===== src/rtl/branch_resolve.sv =====
// ---------------------------------------------------------------------------
// branch_resolve
//
// ID-stage branch/jump resolution for the pipelined MIPS core. Sits directly
// downstream of the branch comparator: chooses the comparator mode, waits
// (stalling ID) until forwarded operands are valid, decides taken/not-taken,
// and issues a one-cycle PC redirect plus IF/ID flush with the target.
//
// Parameters:
//   WAIT_MAX     maximum consecutive operand-wait cycles before hazard_err
//
// Ports:
//   clk          core clock, rising-edge
//   rst          synchronous active-high reset
//   id_valid     ID slot holds a valid instruction
//   id_pc        PC of the instruction in ID
//   br_type      0 none, 1 beq, 2 bne, 3 bltz, 4 bgez, 5 j, 6-7 none
//   id_jidx      instruction bits [25:0] ([15:0] = branch offset)
//   ops_ready    forwarded comparator operands valid this cycle
//   zero/one     comparator equal / not-equal results
//   cmp_out      comparator sign-test result for the selected mode
//   cmp_sel      comparator mode (1 for bgez), combinational
//   stall_id     hold PC and IF/ID, combinational
//   redirect     load pc_target into PC, registered, one cycle wide
//   flush_ifid   squash IF/ID, registered, identical to redirect
//   pc_target    redirect address, registered
//   hazard_err   sticky: operand wait exceeded WAIT_MAX
//   br_count     resolved conditional branches (stats build only)
//   taken_count  taken conditional branches (stats build only)
//
// Handshake: an instruction is consumed when id_valid=1 and stall_id=0 in a
// cycle the FSM is not in REDIRECT; the slot seen during REDIRECT is the
// squashed one and is ignored.
//
// Optional feature macro: BRANCH_RESOLVE_STATS_EN (branch statistics
// counters). Without it br_count and taken_count are tied to 0.
// ---------------------------------------------------------------------------
module branch_resolve #(
   parameter int WAIT_MAX = 3
) (
   input  logic        clk,
   input  logic        rst,
   input  logic        id_valid,
   input  logic [31:0] id_pc,
   input  logic [2:0]  br_type,
   input  logic [25:0] id_jidx,
   input  logic        ops_ready,
   input  logic        zero,
   input  logic        one,
   input  logic        cmp_out,
   output logic        cmp_sel,
   output logic        stall_id,
   output logic        redirect,
   output logic        flush_ifid,
   output logic [31:0] pc_target,
   output logic        hazard_err,
   output logic [31:0] br_count,
   output logic [31:0] taken_count
);

   typedef enum logic [1:0] {
      S_IDLE     = 2'd0,
      S_WAIT     = 2'd1,
      S_REDIRECT = 2'd2
   } state_t;

   localparam logic [31:0] WAIT_LIM = 32'(WAIT_MAX);

   state_t      state, state_next;
   logic [31:0] wait_cnt;

   logic        is_cond, is_jump, cond_taken;
   logic        resolve_cond, jump_go, take;
   logic        wait_start, wait_inc;
   logic        stall_raw;
   logic [31:0] pc_plus4, br_target, jmp_target, tgt;

   // Instruction decode and condition evaluation
   always_comb begin
      is_cond    = (br_type >= 3'd1) && (br_type <= 3'd4);
      is_jump    = (br_type == 3'd5);
      cond_taken = 1'b0;
      case (br_type)
         3'd1:    cond_taken = zero;
         3'd2:    cond_taken = one;
         3'd3,
         3'd4:    cond_taken = cmp_out;
         default: cond_taken = 1'b0;
      endcase
   end

   // Targets wrap modulo 2^32 by construction of 32-bit adds
   always_comb begin
      pc_plus4   = id_pc + 32'd4;
      br_target  = pc_plus4 + {{14{id_jidx[15]}}, id_jidx[15:0], 2'b00};
      jmp_target = {pc_plus4[31:28], id_jidx, 2'b00};
      tgt        = is_jump ? jmp_target : br_target;
   end

   // Next-state logic
   always_comb begin
      state_next   = state;
      stall_raw    = 1'b0;
      resolve_cond = 1'b0;
      jump_go      = 1'b0;
      wait_start   = 1'b0;
      wait_inc     = 1'b0;
      case (state)
         S_IDLE: begin
            if (id_valid) begin
               if (is_jump) begin
                  jump_go = 1'b1;
               end else if (is_cond) begin
                  if (ops_ready) begin
                     resolve_cond = 1'b1;
                  end else begin
                     stall_raw  = 1'b1;
                     wait_start = 1'b1;
                     state_next = S_WAIT;
                  end
               end
            end
         end
         S_WAIT: begin
            // An external flush (id_valid drop) abandons the wait silently
            if (!id_valid || !(is_cond || is_jump)) begin
               state_next = S_IDLE;
            end else if (is_jump) begin
               jump_go    = 1'b1;
               state_next = S_IDLE;
            end else if (ops_ready) begin
               resolve_cond = 1'b1;
               state_next   = S_IDLE;
            end else begin
               stall_raw = 1'b1;
               wait_inc  = 1'b1;
            end
         end
         S_REDIRECT: begin
            // Slot in ID now is the squashed one: no resolve, no stall
            state_next = S_IDLE;
         end
         default: state_next = S_IDLE;
      endcase
      take = jump_go || (resolve_cond && cond_taken);
      if (take) state_next = S_REDIRECT;
   end

   assign stall_id = stall_raw && !rst;
   assign cmp_sel  = (br_type == 3'd4) && !rst;

   always_ff @(posedge clk) begin
      if (rst) begin
         state      <= S_IDLE;
         redirect   <= 1'b0;
         flush_ifid <= 1'b0;
         pc_target  <= '0;
         hazard_err <= 1'b0;
         wait_cnt   <= '0;
      end else begin
         state      <= state_next;
         redirect   <= take;
         flush_ifid <= take;
         if (take) pc_target <= tgt;
         if (wait_start) begin
            wait_cnt <= 32'd1;
         end else if (wait_inc) begin
            // Saturate just above the limit so a long wait cannot wrap
            if (wait_cnt <= WAIT_LIM) wait_cnt <= wait_cnt + 32'd1;
            if (wait_cnt >= WAIT_LIM) hazard_err <= 1'b1;
         end else if (state_next != S_WAIT) begin
            wait_cnt <= '0;
         end
      end
   end

`ifdef BRANCH_RESOLVE_STATS_EN
   logic [31:0] br_cnt_q, taken_cnt_q;

   always_ff @(posedge clk) begin
      if (rst) begin
         br_cnt_q    <= '0;
         taken_cnt_q <= '0;
      end else if (resolve_cond) begin
         br_cnt_q <= br_cnt_q + 32'd1;
         if (cond_taken) taken_cnt_q <= taken_cnt_q + 32'd1;
      end
   end

   assign br_count    = br_cnt_q;
   assign taken_count = taken_cnt_q;
`else
   assign br_count    = '0;
   assign taken_count = '0;
`endif

endmodule


===== config.mk =====
export PLATFORM = ihp-sg13g2
export DESIGN_NAME = branch_resolve
export DESIGN_NICKNAME = d
export VERILOG_FILES = /design/src/rtl/branch_resolve.sv
export SDC_FILE = /design/constraint.sdc
export NUM_CORES = 1
export LEC_CHECK = 0
export ABC_AREA = 1
export BUFFER_PORTS_ARGS = -buffer_cell sg13g2_buf_2
export CAP_MARGIN = 20
export CORE_ASPECT_RATIO = 0.5
export CORE_MARGIN = 25
export CORE_UTILIZATION = 35
export DETAILED_ROUTE_END_ITERATION = 7
export PLACE_DENSITY = 0.72
export SETUP_SLACK_MARGIN = 0.05
export SLEW_MARGIN = 30
export SYNTH_ARGS = -nofsm -noshare
export SYNTH_HDL_FRONTEND = slang
export SYNTH_SLANG_ARGS = --single-unit

===== constraint.sdc =====
create_clock -name clk -period 3.23 [get_ports clk]
set_input_delay 0.4845 -clock clk [delete_from_list [all_inputs] [get_ports clk]]
set_output_delay 0.4845 -clock clk [all_outputs]
set_load 0.05 [all_outputs]

==> results of run 1 <==
==> final cells by class <==
type,instances,area share [%]
Tie cell,131,8.22
Clock inverter,13,0.612
Timing Repair Buffer,187,14.0
Clock buffer,17,6.48
Multi-Input combinational cell,462,37.8
Sequential cell,67,28.4
Inverter,94,4.52
==> Yosys cell counts (all sizes together) <==
cell | count | area (um^2)
a21o | 1 | 12.7
a21oi | 72 | 659
a221oi | 1 | 14.5
and2 | 7 | 65.3
buf | 91 | 746
dfrbpq | 67 | 3280
inv | 94 | 523
nand2 | 104 | 787
nand2b | 10 | 90.7
nand3 | 35 | 318
nand3b | 3 | 38.1
nand4 | 8 | 87.1
nor2 | 69 | 541
nor2b | 17 | 158
nor3 | 31 | 303
nor4 | 6 | 65.3
o21ai | 39 | 354
or2 | 2 | 18.1
tiehi | 1 | 7.26
tielo | 1 | 7.26
xnor2 | 45 | 653
xor2 | 12 | 174
==> layer usage <==
| metal | part of all wire, % | vias up | track usage [%] |
|---|---|---|---|
| Metal4 | 4.0 | 0 | 0.205 |
| Metal3 | 33 | 129 | 7.53 |
| Metal5 | 0 | - | 0 |
| Metal1 | - | 2622 | - |
| Metal2 | 63 | 2120 | 17.7 |
==> per-stage QoR <==
| step | setup TNS [ns] | total power, mW |
|---|---|---|
| 2_1_floorplan | -0.0704 | 1.49 |
| 3_3_place_gp | -0.242 | 1.57 |
| 3_5_place_dp | -0.910 | 1.57 |
| 4_1_cts | 0 | 2.64 |
| 5_1_grt | -0.990 | 2.74 |
| 6_report | 0 | 2.64 |
==> cells by family (layout without fill, tap and decap cells) <==
| group | count (synthesis) | in the layout | synth area share, % |
|---|---|---|---|
| other | 2 | 131 | 0.163 |
| xor gates and xnor gates | 57 | 57 | 9.29 |
| DFF | 67 | 67 | 36.9 |
| and+or+nand+nor | 292 | 292 | 27.8 |
| AOI/OAI and AO/OA | 113 | 113 | 11.7 |
| buffers and inverters | 185 | 311 | 14.2 |
==> sequential cells by signal (all words and copies together), names as in the netlist <==
signal      count
wait_cnt       32
state           1
hazard_err      1
pc_target      32
flush_ifid      1
==> final timing paths <==
| kind | cells after the start | slack, ns | from | endpoint |
|---|---|---|---|---|
| setup / recovery | 34 | 0.04 | id_pc[3] | pc_target[31] |
| hold / removal | 2 | 0.27 | wait_cnt[15] | wait_cnt[15] |
| setup reg to reg | 9 | 1.61 | wait_cnt[3] | wait_cnt[22] |
| hold reg to reg | 2 | 0.27 | wait_cnt[15] | wait_cnt[15] |
==> where the power goes <==
group / internal (mW) / total (mW) / switching [mW]
Combinational: 0.130 / 0.418 / 0.287
Clock: 0.752 / 1.06 / 0.307
Sequential: 1.16 / 1.16 / 0.00857
==> worst register-to-register path, delay by kind of cell (launching register included) <==
kind / cells / stage delay (ns)
buffers and inverters: 3 / 0.55
AO/OA/AOI/OAI: 1 / 0.10
AND/OR/NAND/NOR: 5 / 0.67
flip-flops: 1 / 0.19
==> repair_timing <==
item / 4_1_cts / 5_1_grt
hold buffers: 0 / 0
setup buffers: 0 / 18
gates resized for setup: 0 / 12
setup endpoints to repair: 0 / 8
==> metrics.yaml, run 1 <==
synth:
  avgSynthCellArea_um2: 12.4
  syn_inst: 716
  netlist_area_um2: 8900
  yosysUniqueCellTypes: 31
  yosys_register_bits: 67
  ys_warn_count: 1
  seq_area_frac_synth_pct: 36.9
critical_path:
  slowest_delay_ns: 0.18
  cp_max_fo: 3
  worst-path-buf-inv: 7
  critPathMostFrequentCell: "nor2_2"
  cp-start-kind: "primary input"
  crit_family: "simple AND/OR/NAND/NOR gates"
  worstPathArrival_ns: 3.35
  cpMaxStageDelayCell: "nand3_1"
  end_kind: "flip-flop"
  crit_type: "in -> reg"
  required_ns: 3.39
detailed_routing:
  routed_via_density: 5.02
  dr_wl_metal4_um: 853
  drtIter0Drc: 351
  route.detailed.drc: 0
  first_pass_iters: 5
  dr_total_vias: 4871
  wl_per_cell_um: 21.8
  drtAntennaViolNets: 0
  wl_um: 21100
  wl_metal3_um: 6990
  drt-metal2-wl_um: 13300
clock_tree:
  clk_pin_slew_ns: 0.03
  cts_buffers: 17
  clock_sinks: 67
  clk_path_buf_depth: 2
  root_buffer: "buf_8"
  insertion_delay_ns: 0.29
  h-tree-depth: 4
  cts_tree: "built"
layout:
  fill_cells: 1526
  instances_no_fill: 971
  postLayoutCoreUtil_pct: 46.9
  final_cell_mix: "buf_2 (105), inv_1 (101), nand2_1 (90), buf_1 (79), a21oi_1 (70)"
  fin_nets: 1028
  syn2layout_area_growth_pct: 29.8
  seq_area_um2: 3280
  finish.instance_area_um2: 11600
  layout_commonest_cell: "buf_2"
  diodes: 0
  multi_input_area_um2: 4370
  drive_above_1_share_pct: 16.9
timing:
  skew_ns: 0.00825
  setup_ws_ns: 0.0377
  slew_headroom_pct: 85.6
  rsz0062_at_grt: "true"
  fmax_mhz: 313
  drv_fanout: 1
  hold_viol_final: 0
  period_minus_slack_ns: 3.19
  slew_viol_final: 0
  worst_pin_slew_ns: 0.360
  fin_crit_sh_pct: 98.8
  whs_ns: 0.273
  setup_viol: 0
power:
  powerDensity_nw_per_um2: 228
  vdd_drop_max_mv: 6.23
  p_leak_nw: 870
min_path:
  hp-class: "reg -> reg"
global_routing:
  grt_remaining_overflow: 0
  grt_usage_pct: 6.03
  antenna_found_initial: 0
  grt_max_degree: 17
  first_global_vias: 4722
  grt_pass1_wl_um: 31300
placement:
  gp_congestion: 0.524
  dp_hpwl_um: 17800
  port_buffers: 104
  placed_cell_area_um2: 10500
  placed_cells: 924
  pre_cts_ws_ns: -0.209
die:
  coreArea_um2: 24600
  fp.dieArea_um2: 44900
  start_util_pct: 36.2
  n_tap_cell: 0
  rows: 29
  die_w_um: 276
  pin_count: 169
  die_h_um: 163
run_status:
  failed_checks: "max-fanout violations"
  status: "finished with violations"
run:
  drv_cap: 0
Power figures use the tool's default switching activity.
==> run 2, diff against run 1 <==
- CORE_ASPECT_RATIO: 0.5 -> default
- CORE_UTILIZATION: 35 -> 40
- PLACE_DENSITY: 0.72 -> 0.79
==> run 2 against run 1 <==
  * The run still ends with max-fanout violations unresolved
  * Final cell count grew 1.2%
  * Global-route usage grew 1.2 points
  * Sequential power is essentially flat
  * Count of clock-buffer cells in the layout is the same
  * Cell area grew 1.4%
  * Via count shrank 2.0%
  * Critical path depth grew 4
  * Largest power group unchanged
  * Largest cell class unchanged
  * Setup slack lost 0.013 ns
  * Routed wire length grew 4.0%
  * Fmax shrank 0.41%
  * Non-clock buffer count grew 12
==> metrics.yaml, run 2 (synthesis gave the netlist of run 1 again) <==
min_path:
  holdPathEnd: "wait_cnt[14]"
  min_from: "wait_cnt[14]"
  hp-class: "reg -> reg"
  holdPathStages: 2  # unchanged
timing:
  slew_viol_final: 0  # unchanged
  worst_pin_slew_ns: 0.357  # -0.00243 ns
  rsz0062_at_grt: "true"
  period_minus_slack_ns: 3.21  # +0.0132 ns
  hold_viol_final: 0  # unchanged
  setup_viol: 0  # unchanged
  slew_headroom_pct: 85.7  # +0.097 points
  skew_ns: 0.00283  # -0.00542 ns
  fin_crit_sh_pct: 99.2  # +0.41 points
  fmax_mhz: 312  # -0.41%
  drv_fanout: 1  # unchanged
detailed_routing:
  drtAntennaViolNets: 0  # unchanged
  dr_wl_metal4_um: 635  # -26%
  dr_total_vias: 4774  # -2.0%
  wl_per_cell_um: 22.4  # +2.7%
  drtIter0Drc: 308  # -12%
  wl_metal3_um: 8460  # +21%
  first_pass_iters: 4  # -1
  drt-metal2-wl_um: 12900  # -3.1%
  wl_um: 22000  # +4.0%
  route.detailed.drc: 0  # unchanged
  routed_via_density: 4.86  # -3.2%
clock_tree:
  cts_buffers: 17  # unchanged
  h-tree-depth: 4  # unchanged
  clock_sinks: 67  # unchanged
  cts_hold_buffers: 0  # unchanged
  clk_path_buf_depth: 2  # unchanged
  cts_tree: "built"
  clk_pin_slew_ns: 0.03  # about the same
  insertion_delay_ns: 0.29  # about the same
  root_buffer: "buf_8"
global_routing:
  grt_remaining_overflow: 0  # unchanged
  grt_pass1_wl_um: 32400  # +3.7%
  grt_busiest_layer: "Metal2"
  first_global_vias: 4746  # +0.51%
  use_metal3_pct: 10.6  # +3.0 points
  use_metal2_pct: 19.2  # +1.6 points
  metal4_usage_pct: 0.214  # +0.0088 points
  antenna_found_initial: 0  # unchanged
  grt_usage_pct: 7.24  # +1.2 points
  grt_max_degree: 17  # unchanged
critical_path:
  worstPathArrival_ns: 3.36  # about the same
  r2r_cells: 11  # +2
  cp-start-kind: "primary input"
  r2r_start: "wait_cnt[3]"
  slowest_delay_ns: 0.21  # +0.03 ns
  end_kind: "flip-flop"
  crit_type: "in -> reg"
  required_ns: 3.39  # about the same
  cp_max_fo: 3  # unchanged
  cpMaxStageDelayCell: "o21ai_1"
  r2r_slack_ns: 1.35  # -0.26 ns
  r2r_end: "wait_cnt[8]"
run_status:
  status: "finished with violations"
  failed_checks: "max-fanout violations"
power:
  vdd_drop_max_mv: 2.96  # -52%
  p_total_mw: 2.67  # +0.94%
  p_leak_nw: 686  # -21%
  powerDensity_nw_per_um2: 227  # -0.45%
die:
  die_h_um: 199  # +22%
  pin_count: 169  # unchanged
  n_tap_cell: 0  # unchanged
  die_w_um: 199  # -28%
  rows: 39  # +34%
  start_util_pct: 40.7  # +4.6 points
  coreArea_um2: 21900  # -11%
  fp.dieArea_um2: 39700  # -12%
layout:
  fin_nets: 1040  # +1.2%
  drive_above_1_share_pct: 18.7  # +1.8 points
  layout_commonest_cell: "buf_2"
  syn2layout_area_growth_pct: 31.6
  postLayoutCoreUtil_pct: 53.6  # +6.7 points
  reg.largest.list: "pc_target (32), wait_cnt (32)"
  diodes: 0  # unchanged
  final_cell_mix: "buf_2 (104), inv_1 (101), buf_1 (92), nand2_1 (72), a21oi_1 (70)"
  finish.instance_area_um2: 11700  # +1.4%
placement:
  placed_cell_area_um2: 10500  # +0.19%
  port_buffers: 104  # unchanged
  dp_hpwl_um: 17800  # -0.23%
  gp_congestion: 0.506  # -3.4%
run:
  drv_cap: 0  # unchanged
## run 2: worst max path at each step
stage          slack, ns      from  depth (start not counted)       endpoint
3_5_place_dp       -0.18  id_pc[4]                         34  pc_target[31]
2_1_floorplan      -0.04  id_pc[4]                         36  pc_target[30]
3_3_place_gp       -0.05  id_pc[4]                         37  pc_target[30]
6_report            0.02  id_pc[4]                         38  pc_target[30]
4_1_cts             0.12  id_pc[4]                         34  pc_target[31]
5_1_grt            -0.20  id_pc[4]                         38  pc_target[30]
## run 2: cell type report
type | count | area [um^2]
inverters | 94 | 523
multi-input cells | 462 | 4440
tie cells | 131 | 951
clock buffers | 17 | 749
flip-flops and latches | 67 | 3280
repair buffers | 199 | 1700
clock inverters | 13 | 70.8
fillers | 1323 | 10100
## run 2: worst max-delay path, delay by kind of cell
family	cells	cell delay, ns
AND/OR/NAND/NOR	27	2.09
buffers and inverters	8	0.35
AO/OA/AOI/OAI	2	0.25
XOR/XNOR	1	0.16
## run 2: repair_timing
item / 4_1_cts / 5_1_grt
endpoints found under the setup margin: 0 / 7
gates resized for setup: 0 / 34
setup buffers: 0 / 26
## run 2: per-layer routing
metal	share of wire [%]	up-vias
Metal4	2.9	0
Metal1	-	2653
Metal2	59	2027
Metal5	0	-
Metal3	38	94
## run 2: where the power goes
part / switching [mW] / internal [mW]
Sequential: 0.00875 / 1.16
Clock: 0.321 / 0.752
Combinational: 0.293 / 0.136
Total: 0.623 / 2.04
## run 2: stage by stage
step | setup TNS (ns) | hold slack, ns | instances | setup WS, ns
floorplan | -0.0704 | 0.254 | 845 | -0.0398
global placement | -0.0880 | 0.265 | 927 | -0.0519
detailed placement | -0.713 | 0.267 | 927 | -0.183
CTS | 0 | 0.275 | 957 | 0.119
global route | -0.504 | 0.294 | 983 | -0.196
finish | 0 | 0.274 | 983 | 0.0246
==> run 3, diff against run 2 <==
- REMOVE_ABC_BUFFERS: default -> 1
==> run 3 against run 2 <==
  * The flow still finishes with violations (max-fanout violations)
  * First-iteration DRC count shrank 27%
  * Die area unchanged
  * Clock power hardly changed
  * Sequential share of layout area grew 0.45 points
  * Core utilization is 0.85 points lower
  * Final cell count decreased by 1.3%
  * Global-route usage is 0.20 points lower
  * Critical path depth decreased by 1
  * Largest cell class unchanged
==> metrics.yaml, run 3 (synthesis gave the netlist of run 1 again) <==
clock_tree:
  cts_buffers: 17  # unchanged
  cts_hold_buffers: 0  # unchanged
  insertion_delay_ns: 0.29  # about the same
  clock_sinks: 67  # unchanged
  root_buffer: "buf_8"
  clk_pin_slew_ns: 0.03  # about the same
  h-tree-depth: 4  # unchanged
  cts_tree: "built"
  clk_path_buf_depth: 2  # unchanged
layout:
  layout_commonest_cell: "buf_2"
  drive_above_1_share_pct: 16.4  # -2.3 points
  fin_nets: 1027  # -1.3%
  reg.largest.list: "pc_target (32), wait_cnt (32)"
  final_cell_mix: "buf_2 (103), inv_1 (101), nand2_1 (93), buf_1 (80), a21oi_1 (71)"
  syn2layout_area_growth_pct: 29.6
  diodes: 0  # unchanged
global_routing:
  first_global_vias: 4763  # +0.36%
  grt_max_degree: 17  # unchanged
  grt_remaining_overflow: 0  # unchanged
  grt_pass1_wl_um: 31400  # -3.0%
  grt_usage_pct: 7.04  # -0.20 points
  antenna_found_initial: 0  # unchanged
placement:
  port_buffers: 104  # unchanged
  dp_hpwl_um: 17500  # -1.6%
  gp_congestion: 0.544  # +7.4%
run:
  drv_cap: 0  # unchanged
critical_path:
  critPathMostFrequentCell: "nor2_2"
  worst-path-buf-inv: 8  # unchanged
  r2r_slack_ns: 1.55  # +0.20 ns
  crit_type: "in -> reg"
  cpMaxStageDelayCell: "nand4_1"
  end_kind: "flip-flop"
  worstPathArrival_ns: 3.34  # -0.02 ns
  cp_max_fo: 3  # unchanged
  slowest_delay_ns: 0.17  # -0.04 ns
  required_ns: 3.40  # about the same
  crit_family: "simple AND/OR/NAND/NOR gates"
  cp-start-kind: "primary input"
die:
  die_h_um: 199  # unchanged
  start_util_pct: 40.7  # unchanged
  rows: 39  # unchanged
  n_tap_cell: 0  # unchanged
  fp.dieArea_um2: 39700  # unchanged
  pin_count: 169  # unchanged
  coreArea_um2: 21900  # unchanged
  die_w_um: 199  # unchanged
timing:
  drv_fanout: 1  # unchanged
  fmax_mhz: 316  # +1.2%
  slew_headroom_pct: 86.8  # +1.1 points
  skew_ns: 0.00791  # +0.00508 ns
  hold_viol_final: 0  # unchanged
  fin_crit_sh_pct: 98.1  # -1.1 points
  period_minus_slack_ns: 3.17  # -0.0370 ns
  whs_ns: 0.272  # -0.00274 ns
  setup_viol: 0  # unchanged
  tns_ns: 0  # unchanged
  worst_pin_slew_ns: 0.331  # -0.0265 ns
  rsz0062_at_grt: "true"
  slew_viol_final: 0  # unchanged
power:
  p_leak_nw: 694  # +1.1%
  vdd_drop_max_mv: 2.91  # -1.6%
  powerDensity_nw_per_um2: 229  # +0.58%
detailed_routing:
  drtIter0Drc: 224  # -27%
  dr_total_vias: 4736  # -0.80%
  drtAntennaViolNets: 0  # unchanged
  wl_um: 20800  # -5.4%
  first_pass_iters: 4  # unchanged
  routed_via_density: 4.88  # +0.53%
  route.detailed.drc: 0  # unchanged
  wl_per_cell_um: 21.4  # -4.1%
min_path:
  hp-class: "reg -> reg"
run_status:
  failed_checks: "max-fanout violations"
  status: "finished with violations"
==> run 3: cell count changes in the layout (fill, tap and decap cells not counted) <==
cell / before / now
a21oi_1: 70 / 71
nand2_2: 32 / 11
a21oi_2: 2 / 1
nor2b_1: 15 / 14
buf_1: 92 / 80
nor2_1: 55 / 58
buf_2: 104 / 103
nor2_2: 14 / 11
nor2b_2: 2 / 3
nand2_1: 72 / 93
==> run 3: metal layers <==
metal | GRT usage, % | share of wire, % | routed length [um]
Metal5 | 0 | 0 | 0
Metal2 | 18.8 | 57 | 11900
Metal4 | 0.169 | 3.6 | 739
Metal3 | 10.2 | 39 | 8210
==> run 3: where the power goes <==
part	switching, mW	internal, mW
clock	0.311	0.752
sequential	0.00829	1.16
combinational	0.283	0.129
total	0.602	2.04
==> run 3: timing repair <==
action / CTS / global route
setup endpoints to repair: 0 / 6
gates resized for setup: 0 / 10
setup buffers: 0 / 8
==> run 3: stage by stage <==
step                      instance area, um^2  power, mW  worst slack, ns  util, %  instances
after floorplan                          9090       1.46          -0.0553        -        754
after global placement                  10600       1.57           0.0123     48.4        932
after detailed placement                10600       1.57           -0.108     48.4        932
after CTS                               11400       2.65            0.201     52.1        962
after global routing                    11500       2.74           -0.157     52.8        970
final                                   11500       2.64           0.0615     52.8        970
==> run 3: cell type report <==
| class | count | area (um^2) |
|---|---|---|
| fill | 1344 | 10300 |
| multi-input combinational | 462 | 4350 |
| sequential | 67 | 3280 |
| timing repair buffer | 186 | 1610 |
| tie | 131 | 951 |
| clock buffer | 17 | 749 |
| inverter | 94 | 523 |
| clock inverter | 13 | 70.8 |
==> run 3: worst paths after layout <==
path,cells past startpoint,from,endpoint
worst max-delay path,37,id_pc[3],pc_target[31]
worst min-delay path,2,wait_cnt[15],wait_cnt[15]
worst max register to register,11,wait_cnt[3],wait_cnt[8]
worst min register to register,2,wait_cnt[15],wait_cnt[15]
==> run 3: worst register-to-register path, stage by stage, from the launching register on <==
cell and delay, ns:
dfrbpq_1 0.19, nor4_1 0.19, nand4_1 0.18, nor4_1 0.15
nor2_1 0.09, a21oi_1 0.15, nand3_1 0.14, inv_1 0.08
nand2_1 0.09, nor3_1 0.13, nand3_1 0.10, a21oi_1 0.07
